`src/rtl/vga_pkg.sv`:
```
// Shared VGA/sprite types and defaults for the sprite overlay blocks.
package vga_pkg;

  localparam int          SPR_W_DEF   = 48;
  localparam int          SPR_H_DEF   = 64;
  localparam logic [11:0] KEY_RGB_DEF = 12'hFAC;

  typedef struct packed {
    logic [11:0] x;
    logic [11:0] y;
    logic [1:0]  level;
    logic        en;
    logic        mirror;
  } spr_attr_t;

  typedef struct packed {
    logic [10:0] hcount;
    logic [10:0] vcount;
    logic        hsync;
    logic        vsync;
    logic        hblnk;
    logic        vblnk;
    logic [11:0] rgb;
  } vga_sig_t;

endpackage

```
`src/rtl/vga_if.sv`:
```
// VGA timing/pixel bundle with producer (out) and consumer (in) views.
interface vga_if;
  logic [10:0] hcount;
  logic [10:0] vcount;
  logic        hsync;
  logic        vsync;
  logic        hblnk;
  logic        vblnk;
  logic [11:0] rgb;

  modport in  (input  hcount, vcount, hsync, vsync, hblnk, vblnk, rgb);
  modport out (output hcount, vcount, hsync, vsync, hblnk, vblnk, rgb);
endinterface

```
`src/rtl/sprite_hit_calc.sv`:
```
// One sprite channel: visibility plus window test, and the local column/row
// of the current pixel inside the sprite (column flipped when mirrored).
module sprite_hit_calc
  import vga_pkg::*;
#(
  parameter int SPR_W = SPR_W_DEF,
  parameter int SPR_H = SPR_H_DEF,
  localparam int COL_W = $clog2(SPR_W),
  localparam int ROW_W = $clog2(SPR_H)
) (
  input  spr_attr_t        attr,
  input  logic [1:0]       level_home,
  input  logic [10:0]      hcount,
  input  logic [10:0]      vcount,
  output logic             hit,
  output logic [COL_W-1:0] col,
  output logic [ROW_W-1:0] row
);

  logic [12:0] h_ext, v_ext, x_ext, y_ext, x_end, y_end, dx, dy;
  logic        in_x, in_y, visible;

  // 13-bit sums so sprites hanging off the right/bottom edge never wrap to 0
  always_comb begin
    h_ext   = {2'b00, hcount};
    v_ext   = {2'b00, vcount};
    x_ext   = {1'b0, attr.x};
    y_ext   = {1'b0, attr.y};
    x_end   = x_ext + 13'(SPR_W);
    y_end   = y_ext + 13'(SPR_H);
    in_x    = (h_ext >= x_ext) && (h_ext < x_end);
    in_y    = (v_ext >= y_ext) && (v_ext < y_end);
    visible = attr.en && (attr.level == level_home);
    hit     = visible && in_x && in_y;
    dx      = h_ext - x_ext;
    dy      = v_ext - y_ext;
    col     = attr.mirror ? (COL_W'(SPR_W - 1) - COL_W'(dx)) : COL_W'(dx);
    row     = ROW_W'(dy);
  end

endmodule

```
`src/rtl/draw_sprites_multi.sv`:
```
// Overlays up to N_SPR sprites from one shared ROM onto a VGA stream; the
// lowest-index hit wins and the vga fields are delayed to match ROM latency.
module draw_sprites_multi
  import vga_pkg::*;
#(
  parameter int          N_SPR   = 2,
  parameter int          SPR_W   = SPR_W_DEF,
  parameter int          SPR_H   = SPR_H_DEF,
  parameter int          ROM_LAT = 1,
  parameter logic [11:0] KEY_RGB = KEY_RGB_DEF,
  localparam int         ADDR_W  = $clog2(SPR_W * SPR_H)
) (
  input  logic                   clk,
  input  logic                   rst_n,
  input  logic [N_SPR-1:0][11:0] x_value,
  input  logic [N_SPR-1:0][11:0] y_value,
  input  logic [N_SPR-1:0][1:0]  spr_level,
  input  logic [1:0]             level_home,
  input  logic [N_SPR-1:0]       spr_en,
  input  logic [N_SPR-1:0]       spr_mirror,
  output logic [ADDR_W-1:0]      pixel_addr,
  input  logic [11:0]            rgb_pixel,
  output logic                   overlap,
  vga_if.in                      vga_in,
  vga_if.out                     vga_out
);

  localparam int L     = ROM_LAT + 2;
  localparam int COL_W = $clog2(SPR_W);
  localparam int ROW_W = $clog2(SPR_H);

  logic                         vblnk_prev_q, vblnk_prev_d, vblnk_rise;
  spr_attr_t [N_SPR-1:0]        shadow_q, shadow_d;
  logic [N_SPR-1:0]             hit;
  logic [N_SPR-1:0][COL_W-1:0]  col;
  logic [N_SPR-1:0][ROW_W-1:0]  row;
  logic                         hit_any, multi_hit, set_now;
  logic [COL_W-1:0]             win_col;
  logic [ROW_W-1:0]             win_row;
  logic                         hit0_q, hit0_d;
  logic [ADDR_W-1:0]            addr_q, addr_d;
  logic [ROM_LAT-1:0]           hit_pipe_q, hit_pipe_d;
  vga_sig_t [L-2:0]             vga_pipe_q, vga_pipe_d;
  vga_sig_t                     cur_vga, out_q, out_d;
  logic                         sticky_q, sticky_d, overlap_q, overlap_d;

  assign vblnk_rise = vga_in.vblnk & ~vblnk_prev_q;

  // Attributes only move at the start of vertical blanking
  always_comb begin
    vblnk_prev_d = vga_in.vblnk;
    shadow_d     = shadow_q;
    if (vblnk_rise) begin
      for (int i = 0; i < N_SPR; i++) begin
        shadow_d[i].x      = x_value[i];
        shadow_d[i].y      = y_value[i];
        shadow_d[i].level  = spr_level[i];
        shadow_d[i].en     = spr_en[i];
        shadow_d[i].mirror = spr_mirror[i];
      end
    end
  end

  for (genvar g = 0; g < N_SPR; g++) begin : g_hit
    sprite_hit_calc #(
      .SPR_W(SPR_W),
      .SPR_H(SPR_H)
    ) u_hit (
      .attr      (shadow_q[g]),
      .level_home(level_home),
      .hcount    (vga_in.hcount),
      .vcount    (vga_in.vcount),
      .hit       (hit[g]),
      .col       (col[g]),
      .row       (row[g])
    );
  end

  always_comb begin
    hit_any   = 1'b0;
    multi_hit = 1'b0;
    win_col   = '0;
    win_row   = '0;
    for (int i = 0; i < N_SPR; i++) begin
      multi_hit = multi_hit | (hit_any & hit[i]);
      if (hit[i] && !hit_any) begin
        win_col = col[i];
        win_row = row[i];
      end
      hit_any = hit_any | hit[i];
    end
    set_now = multi_hit & ~vga_in.hblnk & ~vga_in.vblnk;
  end

  always_comb begin
    hit0_d = hit_any;
    addr_d = '0;
    if (hit_any) addr_d = ADDR_W'(int'(win_row) * SPR_W + int'(win_col));

    cur_vga.hcount = vga_in.hcount;
    cur_vga.vcount = vga_in.vcount;
    cur_vga.hsync  = vga_in.hsync;
    cur_vga.vsync  = vga_in.vsync;
    cur_vga.hblnk  = vga_in.hblnk;
    cur_vga.vblnk  = vga_in.vblnk;
    cur_vga.rgb    = vga_in.rgb;

    hit_pipe_d[0] = hit0_q;
    for (int i = 1; i < ROM_LAT; i++) hit_pipe_d[i] = hit_pipe_q[i-1];
    vga_pipe_d[0] = cur_vga;
    for (int i = 1; i < L - 1; i++) vga_pipe_d[i] = vga_pipe_q[i-1];

    out_d = vga_pipe_q[L-2];
    if (hit_pipe_q[ROM_LAT-1] && (rgb_pixel != KEY_RGB)) out_d.rgb = rgb_pixel;
  end

  // A set landing in the vblnk-rise cycle belongs to the frame that follows
  always_comb begin
    sticky_d  = sticky_q | set_now;
    overlap_d = overlap_q;
    if (vblnk_rise) begin
      overlap_d = sticky_q;
      sticky_d  = set_now;
    end
  end

  always_ff @(posedge clk or negedge rst_n) begin
    if (!rst_n) begin
      vblnk_prev_q <= 1'b0;
      shadow_q     <= '0;
      hit0_q       <= 1'b0;
      addr_q       <= '0;
      hit_pipe_q   <= '0;
      vga_pipe_q   <= '0;
      out_q        <= '0;
      sticky_q     <= 1'b0;
      overlap_q    <= 1'b0;
    end else begin
      vblnk_prev_q <= vblnk_prev_d;
      shadow_q     <= shadow_d;
      hit0_q       <= hit0_d;
      addr_q       <= addr_d;
      hit_pipe_q   <= hit_pipe_d;
      vga_pipe_q   <= vga_pipe_d;
      out_q        <= out_d;
      sticky_q     <= sticky_d;
      overlap_q    <= overlap_d;
    end
  end

  assign pixel_addr     = addr_q;
  assign overlap        = overlap_q;
  assign vga_out.hcount = out_q.hcount;
  assign vga_out.vcount = out_q.vcount;
  assign vga_out.hsync  = out_q.hsync;
  assign vga_out.vsync  = out_q.vsync;
  assign vga_out.hblnk  = out_q.hblnk;
  assign vga_out.vblnk  = out_q.vblnk;
  assign vga_out.rgb    = out_q.rgb;

endmodule

```
`src/flat_wrapper.sv`:
```
// flat-port wrapper written by rule: the top's interface ports become plain ports
module draw_sprites_multi_flat import vga_pkg::*;
#(
  parameter int          N_SPR   = 2,
  parameter int          SPR_W   = SPR_W_DEF,
  parameter int          SPR_H   = SPR_H_DEF,
  parameter int          ROM_LAT = 1,
  parameter logic [11:0] KEY_RGB = KEY_RGB_DEF,
  localparam int         ADDR_W  = $clog2(SPR_W * SPR_H)
)
  (clk, rst_n, x_value, y_value, spr_level, level_home, spr_en, spr_mirror, pixel_addr, rgb_pixel, overlap, vga_in_hcount, vga_in_vcount, vga_in_hsync, vga_in_vsync, vga_in_hblnk, vga_in_vblnk, vga_in_rgb, vga_out_hcount, vga_out_vcount, vga_out_hsync, vga_out_vsync, vga_out_hblnk, vga_out_vblnk, vga_out_rgb);
  vga_if vga_in_i ();
  vga_if vga_out_i ();
  input  logic clk;
  input  logic rst_n;
  input  logic [N_SPR-1:0][11:0] x_value;
  input  logic [N_SPR-1:0][11:0] y_value;
  input  logic [N_SPR-1:0][1:0] spr_level;
  input  logic [1:0] level_home;
  input  logic [N_SPR-1:0] spr_en;
  input  logic [N_SPR-1:0] spr_mirror;
  output logic [ADDR_W-1:0] pixel_addr;
  input  logic [11:0] rgb_pixel;
  output logic overlap;
  input wire logic [$bits(vga_in_i.hcount)-1:0] vga_in_hcount;
  input wire logic [$bits(vga_in_i.vcount)-1:0] vga_in_vcount;
  input wire logic [$bits(vga_in_i.hsync)-1:0] vga_in_hsync;
  input wire logic [$bits(vga_in_i.vsync)-1:0] vga_in_vsync;
  input wire logic [$bits(vga_in_i.hblnk)-1:0] vga_in_hblnk;
  input wire logic [$bits(vga_in_i.vblnk)-1:0] vga_in_vblnk;
  input wire logic [$bits(vga_in_i.rgb)-1:0] vga_in_rgb;
  output wire logic [$bits(vga_out_i.hcount)-1:0] vga_out_hcount;
  output wire logic [$bits(vga_out_i.vcount)-1:0] vga_out_vcount;
  output wire logic [$bits(vga_out_i.hsync)-1:0] vga_out_hsync;
  output wire logic [$bits(vga_out_i.vsync)-1:0] vga_out_vsync;
  output wire logic [$bits(vga_out_i.hblnk)-1:0] vga_out_hblnk;
  output wire logic [$bits(vga_out_i.vblnk)-1:0] vga_out_vblnk;
  output wire logic [$bits(vga_out_i.rgb)-1:0] vga_out_rgb;
  assign vga_in_i.hcount = vga_in_hcount;
  assign vga_in_i.vcount = vga_in_vcount;
  assign vga_in_i.hsync = vga_in_hsync;
  assign vga_in_i.vsync = vga_in_vsync;
  assign vga_in_i.hblnk = vga_in_hblnk;
  assign vga_in_i.vblnk = vga_in_vblnk;
  assign vga_in_i.rgb = vga_in_rgb;
  assign vga_out_hcount = vga_out_i.hcount;
  assign vga_out_vcount = vga_out_i.vcount;
  assign vga_out_hsync = vga_out_i.hsync;
  assign vga_out_vsync = vga_out_i.vsync;
  assign vga_out_hblnk = vga_out_i.hblnk;
  assign vga_out_vblnk = vga_out_i.vblnk;
  assign vga_out_rgb = vga_out_i.rgb;
  draw_sprites_multi #(.N_SPR(N_SPR), .SPR_W(SPR_W), .SPR_H(SPR_H), .ROM_LAT(ROM_LAT), .KEY_RGB(KEY_RGB)) u_core (.clk(clk), .rst_n(rst_n), .x_value(x_value), .y_value(y_value), .spr_level(spr_level), .level_home(level_home), .spr_en(spr_en), .spr_mirror(spr_mirror), .pixel_addr(pixel_addr), .rgb_pixel(rgb_pixel), .overlap(overlap), .vga_in(vga_in_i), .vga_out(vga_out_i));
endmodule
```
`config.mk`:
```
export PLATFORM = ihp-sg13g2
export DESIGN_NAME = draw_sprites_multi_flat
export DESIGN_NICKNAME = d
export VERILOG_FILES = /design/src/rtl/vga_pkg.sv /design/src/rtl/vga_if.sv /design/src/rtl/sprite_hit_calc.sv /design/src/rtl/draw_sprites_multi.sv /design/src/flat_wrapper.sv
export SDC_FILE = /design/constraint.sdc
export NUM_CORES = 1
export LEC_CHECK = 0
export ABC_CLOCK_PERIOD_IN_PS = 4100
export BUFFER_PORTS_ARGS = -buffer_cell sg13g2_buf_2
export CORE_MARGIN = 20
export CORE_UTILIZATION = 29
export CTS_BUF_LIST = sg13g2_buf_8 sg13g2_buf_16
export CTS_CLUSTER_SIZE = 8
export DETAILED_ROUTE_END_ITERATION = 16
export GPL_TIMING_DRIVEN = 0
export MAX_ROUTING_LAYER = Metal4
export SLEW_MARGIN = 20
export SYNTH_ARGS = -nofsm -noshare
export SYNTH_HDL_FRONTEND = slang
export SYNTH_SLANG_ARGS = --single-unit
```
`constraint.sdc`:
```
create_clock -name clk -period 4.1 [get_ports clk]
set_input_delay 0.41 -clock clk [delete_from_list [all_inputs] [get_ports clk]]
set_output_delay 0.41 -clock clk [all_outputs]
set_load 0.05 [all_outputs]
```
==> results.sh, run 1 <==
export IMPL_synth_seq_cells=186
export IMPL_cts_resized=0
export IMPL_worstSetupStartpointType="flip-flop"
export IMPL_end_kind="flip-flop"
export IMPL_cts_setup_buffers=0
export IMPL_syn_nets=990
export IMPL_synth_top_area_share_pct=55.1
export IMPL_combPwrFrac_pct=13.3
export IMPL_grt_usage_pct=8.63
export IMPL_synth_most_common_cell="dfrbpq_1"
export IMPL_area_delta_synth_final_pct=21.0
export IMPL_antenna_left=0
export IMPL_io_pins=161
export IMPL_dp_hpwl_um=29500
export IMPL_grt_max_degree=17
export IMPL_n_antenna_cell=0
export IMPL_drv_fanout=1
export IMPL_h_tree_depth=5
export IMPL_p_leak_uw=2.36
export IMPL_clk_pin_slew_ps=30
export IMPL_clk_latency_ps=390
export IMPL_final_cells=1162
export IMPL_cts_sinks=186
export IMPL_die_area_mm2=0.0778
export IMPL_syn_area_mm2=0.0165
export IMPL_metal2_length_um=18500
export IMPL_crit_required_ps=4350
export IMPL_setup_viol=0
export IMPL_clockPowerShare_pct=34.9
export IMPL_crit_type="flip-flop to flip-flop"
export IMPL_tap_cell_count=0
export IMPL_grt_pass1_vias=7524
export IMPL_ir_worst_vdd_v=0.00290
export IMPL_num_rows=62
export IMPL_power_density_mw_per_mm2=251
export IMPL_synth_cell_types=35
export IMPL_violations="fanout limit"
export IMPL_avgSynthCellArea_um2=18.8
export IMPL_layout_nets=1268
export IMPL_sequentialPowerShare_pct=51.8
export IMPL_slew_viol_final=0
export IMPL_skew_ps=20.2
export IMPL_finalInstanceArea_mm2=0.0200
export IMPL_core_area_mm2=0.0559
export IMPL_p_sw_uw=1000
export IMPL_worst_pin_slew_ps=401
export IMPL_worstPathArrival_ps=2810
export IMPL_grt_ovfl_total=0
export IMPL_max_freq_ghz=0.390
export IMPL_ys_seq_area_share_pct=55.1
export IMPL_clk_path_buf_depth=3
export IMPL_hp_class="input port to flip-flop"
export IMPL_routed_wl_um=37100
export IMPL_synth_warnings=1
export IMPL_grt_pass1_wl_um=54500
export IMPL_netSwitchingFraction_pct=19.9
export IMPL_viasPerCell=6.17
export IMPL_wl_per_cell_um=31.9
export IMPL_maxCapViolations=0
export IMPL_gp_congestion=0.629
export IMPL_drtPass1Iterations=4
export IMPL_start_util_pct=29.6
export IMPL_hold_viol=0
export IMPL_place_area_mm2=0.0185
export IMPL_detailroute_via_count=7171
export IMPL_cts_tree="done"
export IMPL_clock_root_buffer="buf_8"
export IMPL_path_max_fanout=8
export IMPL_metal3_length_um=17600
export IMPL_fin_crit_ps=2560
export IMPL_drc=0
export IMPL_power_uw=5010
export IMPL_postCtsHoldBufs=0
export IMPL_placed_cells=1107
export IMPL_fin_tns_setup_ps=0
export IMPL_synthTopCellsByCount="dfrbpq_1, nand2_1, o21ai_1"
export IMPL_p_int_uw=4010
export IMPL_drt_iter0_drc=345
export IMPL_antenna_found_initial=0
export IMPL_slew_headroom_pct=84.0
export IMPL_synth_flop_cell="dfrbpq_1"
export IMPL_portBuffers=160
export IMPL_min_period_over_period_pct=62.5
export IMPL_die_w_um=279
export IMPL_drive_gt1_share_pct=23.1
export IMPL_synth_top_area_cell="dfrbpq_1"
export IMPL_die_h_um=279
export IMPL_synth_area_top_cells="dfrbpq_1, mux2_1, xnor2_1, o21ai_1, nand2_1"
export IMPL_status="finished, violations left"
export IMPL_wl_metal4_um=969
export IMPL_cts_made_buffers=49
export IMPL_syn_inst=880
export IMPL_rsz0062_at_grt="false"
[state kept, by name, indices dropped and copies added, names as in the netlist]
register and count:
u_core.vga_pipe_q 12, u_core.vblnk_prev_q 1, u_core.sticky_q 1, u_core.hit0_q 1, u_core.vga_out.rgb 12, u_core.vga_out.vsync 1
u_core.vga_pipe_d 37, u_core.vga_out.vcount 11, u_core.pixel_addr 12, u_core.hit_pipe_q 1, u_core.vga_out.hblnk 1, u_core.shadow_q 56
u_core.overlap 1, u_core.vga_out.vblnk 1, u_core.vga_out.hsync 1, u_core.vga_out.hcount 11, u_core.out_d 26
[cell usage in the layout, fill, tap and decap left out]
cell,instances
nor4_1,10
a22oi_1,21
nor3_1,22
a21oi_2,4
buf_16,16
mux2_1,53
nor2_2,2
nor2b_1,35
buf_2,178
nand3b_1,3
nand4_1,7
and3_1,9
nor3_2,2
or3_1,4
a221oi_1,30
buf_8,36
nand2_1,67
or4_1,3
nor2b_2,4
buf_1,86
dfrbpq_1,186
nor4_2,6
o21ai_1,60
a21o_1,22
and4_1,7
buf_4,20
inv_1,46
nand3_1,16
nand2b_1,41
nor2_1,44
xnor2_1,46
xor2_1,13
and4_2,1
a21oi_1,41
or2_1,10
and2_1,11
[power groups by stage]
stage | Combinational (uW) | Clock, uW | Sequential (uW)
after floorplan | 422 | 0 | 2650
after global placement | 628 | 0 | 2630
after detailed placement | 663 | 0 | 2620
after CTS | 666 | 1780 | 2600
after global routing | 731 | 1860 | 2610
final | 667 | 1750 | 2600
[critical path, cell delays in order (launching register included)]
cell and delay [ps]:
dfrbpq_1 170, buf_4 90, buf_1 150, nor2b_1 90, or4_1 220, nor4_1 140, a21oi_1 150, nor4_1 220
and4_2 270, buf_8 90, buf_1 180, and2_1 160, a21oi_2 70, nor4_2 200, a221oi_1 120, xor2_1 120
[per-layer routing]
layer | vias to the layer above | track usage [%] | share of wire, %
Metal4 | 0 | 0.266 | 2.6
Metal3 | 127 | 10.7 | 48
Metal2 | 3289 | 14.4 | 50
Metal5 | - | - | 0
Metal1 | 3755 | - | -
[per-stage QoR]
step	utilization, %	worst slack (ps)	hold WS [ps]
final	35.8	1540	123
after global routing	35.8	1290	56.5
after CTS	35.8	1600	85.4
after detailed placement	33.1	1210	184
after global placement	32.2	1120	184
after floorplan	-	1910	184
[cell families (layout without fill, tap and decap cells)]
family,count (synthesis),after routing,share of synthesized area [%]
AO/OA/AOI/OAI,178,178,11.6
XOR/XNOR,59,59,5.18
AND/OR/NAND/NOR,304,304,17.0
flip-flops,186,186,55.1
buffers and inverters,100,382,5.32
multiplexers,53,53,5.81
[cell type report]
class | instances | area (um2)
inverter | 40 | 218
multi-input combinational | 594 | 6550
sequential | 186 | 9110
clock buffer | 49 | 1500
buffer | 60 | 662
clock inverter | 6 | 32.7
timing repair buffer | 227 | 1940
fill | 3574 | 35900
[worst paths after layout]
check	start	endpoint	slack [ps]	depth (start not counted)
min	vga_in_rgb[2]	u_core.vga_pipe_d[40]	120	1
max	u_core.shadow_q[25]	u_core.pixel_addr[9]	1540	15
max reg2reg	u_core.shadow_q[25]	u_core.pixel_addr[9]	1540	15
min in group asynchronous	rst_n	u_core.vga_pipe_d[53]	580	3
min reg2reg	u_core.vga_pipe_d[57]	u_core.out_d[19]	180	0
max in group asynchronous	rst_n	u_core.vga_pipe_d[45]	2530	7
(Power assumes the default switching activity.)
==> run 2: changes to the inputs <==
- ABC_CLOCK_PERIOD_IN_PS: 4100 -> 2350
- clock period: 4.1 -> 2.35 ns (I/O delays scaled with it)
==> results.sh, run 2 (synthesized netlist as in run 1, its figures left out) <==
export IMPL_area_delta_synth_final_pct=30.7
export IMPL_die_w_um=279
export IMPL_detailroute_via_count=7517
export IMPL_hp_class="input port to flip-flop"
export IMPL_n_antenna_cell=0
export IMPL_cts_sinks=186
export IMPL_clk_latency_ps=390
export IMPL_io_pins=161
export IMPL_worstHoldStart="y_value[7]"
export IMPL_fin_crit_ps=2260
export IMPL_cts_tree="done"
export IMPL_setup_viol=0
export IMPL_fin_ws_ps=85.0
export IMPL_core_area_mm2=0.0559
export IMPL_antenna_found_initial=0
export IMPL_regMostFlops="u_core.shadow_q"
export IMPL_cts_made_buffers=49
export IMPL_final_common_cell="buf_2"
export IMPL_max_freq_ghz=0.442
export IMPL_viasPerCell=5.96
export IMPL_crit_required_ps=2600
export IMPL_status="finished, violations left"
export IMPL_power_density_mw_per_mm2=411
export IMPL_tap_cell_count=0
export IMPL_placed_cells=1107
export IMPL_largest_register_ffs=56
export IMPL_die_area_mm2=0.0778
export IMPL_num_rows=62
export IMPL_grt_ovfl_total=0
export IMPL_dp_hpwl_um=29500
export IMPL_ir_worst_vdd_v=0.00533
export IMPL_grt_pass1_wl_um=55600
export IMPL_clk_path_buf_depth=3
export IMPL_slew_viol_final=0
export IMPL_place_ws_ps=-360
export IMPL_portBuffers=160
export IMPL_hold_viol=0
export IMPL_maxCapViolations=0
export IMPL_grt_pass1_vias=7773
export IMPL_layout_nets=1368
export IMPL_clk_pin_slew_ps=30
export IMPL_clock_root_buffer="buf_8"
export IMPL_p_leak_uw=2.29
export IMPL_drtPass1Iterations=4
export IMPL_grt_max_degree=17
export IMPL_crit_type="input port to flip-flop"
export IMPL_final_cells=1262
export IMPL_drv_fanout=1
export IMPL_skew_ps=20.0
export IMPL_die_h_um=279
export IMPL_critPathLaunch="vga_in_hcount[7]"
export IMPL_start_util_pct=29.6
export IMPL_place_area_mm2=0.0185
export IMPL_wl_per_cell_um=30.3
export IMPL_drive_gt1_share_pct=24.0
export IMPL_slew_headroom_pct=83.8
export IMPL_worst_pin_slew_ps=407
export IMPL_h_tree_depth=5
export IMPL_grt_usage_pct=8.77
export IMPL_routed_wl_um=38200
export IMPL_holdPathStages=3
export IMPL_violations="fanout limit"
export IMPL_hold_slack_ps=34.9
export IMPL_worstPathArrival_ps=2510
export IMPL_gp_congestion=0.629
export IMPL_r2r_start="u_core.shadow_q[21]"
export IMPL_final_cell_mix="buf_2, dfrbpq_1, buf_1, nand2_1, dlygate4sd3_1"
export IMPL_finalInstanceArea_mm2=0.0216
export IMPL_end_kind="flip-flop"
export IMPL_worstSetupStartpointType="input port"
export IMPL_path_max_fanout=8
export IMPL_r2r_cells=17
export IMPL_drt_iter0_drc=378
export IMPL_antenna_left=0
export IMPL_min_period_over_period_pct=96.4
export IMPL_drc=0
[run 2: power by group]
part           switching (uW)  internal, uW  total (uW)
sequential               72.7          4470        4540
combinational             687           610        1300
clock                    1010          2030        3040
total                    1770          7110        8880
[run 2: cell type report]
class / instances / area (um2)
clock buffer: 49 / 1500
inverter: 40 / 218
clock inverter: 6 / 32.7
timing repair buffer: 336 / 3510
multi-input combinational: 594 / 6660
sequential: 186 / 9120
buffer: 51 / 577
fill: 3492 / 34300
[run 2: final timing paths]
path | to | slack (ps)
max | u_core.pixel_addr[9] | 90
min | u_core.shadow_q[11] | 30
max reg2reg | u_core.pixel_addr[9] | 130
min reg2reg | u_core.vga_out.vcount[4] | 180
max in group asynchronous | u_core.vga_pipe_d[45] | 940
min in group asynchronous | u_core.vga_pipe_d[53] | 400
[run 2: per-stage QoR]
stage	util, %	setup TNS (ps)	total power [uW]
finish	38.7	0	8880
global route	38.7	-64.3	9230
CTS	37.2	0	8860
detailed placement	33.1	-2030	5720
global placement	32.2	-72550	5690
floorplan	-	0	5350
[run 2: critical path, stage by stage]
cell and delay, ps:
dlygate4sd3_1 360, buf_2 80, buf_2 80, buf_2 120, nor2b_1 150, nor3_1 80, o21ai_1 130, nor4_2 70
buf_1 80, nand2_1 40, and3_1 140, and4_2 210, buf_8 90, buf_8 80, a21o_1 160, nor2_1 70
a221oi_1 180, xor2_1 140
[run 2: what timing repair did]
item                                    in CTS  in global routing
endpoints found under the hold margin       41                 25
setup buffers                                5                 40
pin swaps                                    7                 39
endpoints found under the setup margin       6                  7
hold buffers                                41                 25
gates resized for setup                     13                 45
[run 2: layer usage]
metal	wire length (um)	global-route usage (%)	share of wire (%)
Metal2	19300	14.7	51
Metal3	17800	10.8	47
Metal4	1090	0.211	2.8
Metal5	0	-	0
==> run 3: changes to the inputs <==
- CTS_CLUSTER_SIZE: 8 -> not set
- GPL_ROUTABILITY_DRIVEN: not set -> 0
- SETUP_SLACK_MARGIN: not set -> 0.1
==> results.sh, run 3 (synthesized netlist as in run 1, its figures left out) <==
export IMPL_max_freq_ghz=0.439
export IMPL_antenna_found_initial=0
export IMPL_multi_input_area_mm2=0.00668
export IMPL_p_sw_uw=1780
export IMPL_ir_worst_vdd_v=0.00475
export IMPL_worstSetupStartpointType="input port"
export IMPL_clk_latency_ps=390
export IMPL_status="finished, violations left"
export IMPL_grt_usage_pct=8.81
export IMPL_h_tree_depth=5
export IMPL_cts_sinks=186
export IMPL_power_density_mw_per_mm2=407
export IMPL_hold_slack_ps=33.7
export IMPL_combPwrFrac_pct=15.0
export IMPL_layout_area_seq_mm2=0.00912
export IMPL_io_pins=161
export IMPL_worst_pin_slew_ps=410
export IMPL_final_cell_mix="buf_2, dfrbpq_1, buf_1, nand2_1, dlygate4sd3_1"
export IMPL_antenna_left=0
export IMPL_crit_required_ps=2600
export IMPL_fin_crit_ps=2280
export IMPL_hp_class="input port to flip-flop"
export IMPL_slew_headroom_pct=83.7
export IMPL_die_area_mm2=0.0778
export IMPL_final_common_cell="buf_2"
export IMPL_netSwitchingFraction_pct=20.0
export IMPL_clk_path_buf_depth=3
export IMPL_crit_type="input port to flip-flop"
export IMPL_core_area_mm2=0.0559
export IMPL_tap_cell_count=0
export IMPL_r2r_start="u_core.shadow_q[40]"
export IMPL_clk_pin_slew_ps=30
export IMPL_layout_nets=1381
export IMPL_worstPathArrival_ps=2530
export IMPL_grt_max_degree=17
export IMPL_num_rows=62
export IMPL_timing_rr_end="u_core.pixel_addr[9]"
export IMPL_grt_pass1_wl_um=55900
export IMPL_setup_viol=0
export IMPL_hold_path_endpoint="u_core.shadow_q[11]"
export IMPL_maxCapViolations=0
export IMPL_regMostFlops="u_core.shadow_q"
export IMPL_grt_ovfl_total=0
export IMPL_min_period_over_period_pct=96.9
export IMPL_drtPass1Iterations=5
export IMPL_holdPathStages=3
export IMPL_slew_viol_final=0
export IMPL_sequentialPowerShare_pct=50.8
export IMPL_detailroute_via_count=7610
export IMPL_drc=0
export IMPL_path_max_fanout=8
export IMPL_routed_wl_um=38500
export IMPL_rsz0062_at_grt="true"
export IMPL_n_antenna_cell=0
export IMPL_critPathLaunch="vga_in_vcount[3]"
export IMPL_fin_tns_setup_ps=0
export IMPL_end_kind="flip-flop"
export IMPL_die_h_um=279
export IMPL_hold_viol=0
export IMPL_p_int_uw=7140
export IMPL_skew_ps=21.1
export IMPL_die_w_um=279
export IMPL_violations="fanout limit"
export IMPL_n_fill_cell=3468
export IMPL_drt_iter0_drc=401
export IMPL_portBuffers=160
export IMPL_r2r_cells=15
export IMPL_cts_tree="done"
export IMPL_area_delta_synth_final_pct=32.5
export IMPL_drv_fanout=1
export IMPL_rrSetupSlack_ps=90
export IMPL_cts_made_buffers=49
export IMPL_grt_pass1_vias=7837
export IMPL_drive_gt1_share_pct=24.8
export IMPL_clockPowerShare_pct=34.1
export IMPL_viasPerCell=5.97
export IMPL_worstHoldStart="y_value[7]"
export IMPL_p_leak_uw=2.28
export IMPL_wl_per_cell_um=30.2
export IMPL_start_util_pct=29.6
export IMPL_clock_root_buffer="buf_8"
export IMPL_largest_register_ffs=56
export IMPL_dp_hpwl_um=29500
run 3: worst max path at each step:
| stage | endpoint | slack [ps] | depth (start not counted) |
|---|---|---|---|
| 6_report | u_core.pixel_addr[9] | 70 | 15 |
| 4_1_cts | u_core.pixel_addr[9] | 110 | 15 |
| 5_1_grt | u_core.pixel_addr[9] | -50 | 15 |
| 3_3_place_gp | u_core.shadow_q[27] | -450 | 1 |
| 3_5_place_dp | u_core.pixel_addr[9] | -360 | 16 |
| 2_1_floorplan | u_core.pixel_addr[9] | 330 | 13 |
run 3: worst max-delay path, cell delays in order:
cell and delay [ps]:
dlygate4sd3_1 360, buf_2 80, buf_1 140, a221oi_1 130
a22oi_1 120, a221oi_1 200, mux2_1 220, or3_1 180
buf_8 90, nor2_2 90, a22oi_1 100, buf_4 110
a21o_1 130, a221oi_1 190, xor2_1 140
run 3: cell type report:
| class | instances | area share (%) |
|---|---|---|
| flip-flops and latches | 186 | 41.6 |
| multi-input cells | 594 | 30.5 |
| repair buffers | 340 | 16.5 |
| clock buffers | 49 | 6.86 |
| plain buffers | 60 | 3.35 |
| inverters | 40 | 1.00 |
| clock inverters | 6 | 0.149 |
run 3: metrics by stage:
stage	std cells	instance area, um2	setup slack (ps)	total power [uW]	util [%]
after detailed placement	1107	18500	-360	5720	33.1
after global placement	1040	18000	-451	5690	32.2
after CTS	1220	20900	112	8870	37.5
final	1275	21900	73.5	8920	39.2
after floorplan	880	16500	331	5350	-
after global routing	1275	21900	-48.9	9260	39.2
run 3: what timing repair did:
action	in CTS	in global routing
hold buffers	41	25
resized for setup	23	44
endpoints found under the setup margin	7	8
endpoints found under the hold margin	41	25
setup buffers	17	30
pin swaps	12	43
run 3: power groups by stage:
stage | registers, uW | clock network [uW] | logic [uW]
after floorplan | 4620 | 0 | 735
after global placement | 4590 | 0 | 1100
after detailed placement | 4570 | 0 | 1160
after CTS | 4540 | 3110 | 1230
after global routing | 4550 | 3250 | 1460
final | 4540 | 3050 | 1340
run 3: routing by layer:
| metal | part of all wire (%) | vias up | wire length (um) | global-route usage (%) |
|---|---|---|---|---|
| Metal4 | 2.8 | 0 | 1060 | 0.211 |
| Metal2 | 51 | 3471 | 19500 | 14.8 |
| Metal1 | - | 3987 | - | - |
| Metal5 | 0 | - | 0 | - |
| Metal3 | 47 | 152 | 17900 | 10.9 |
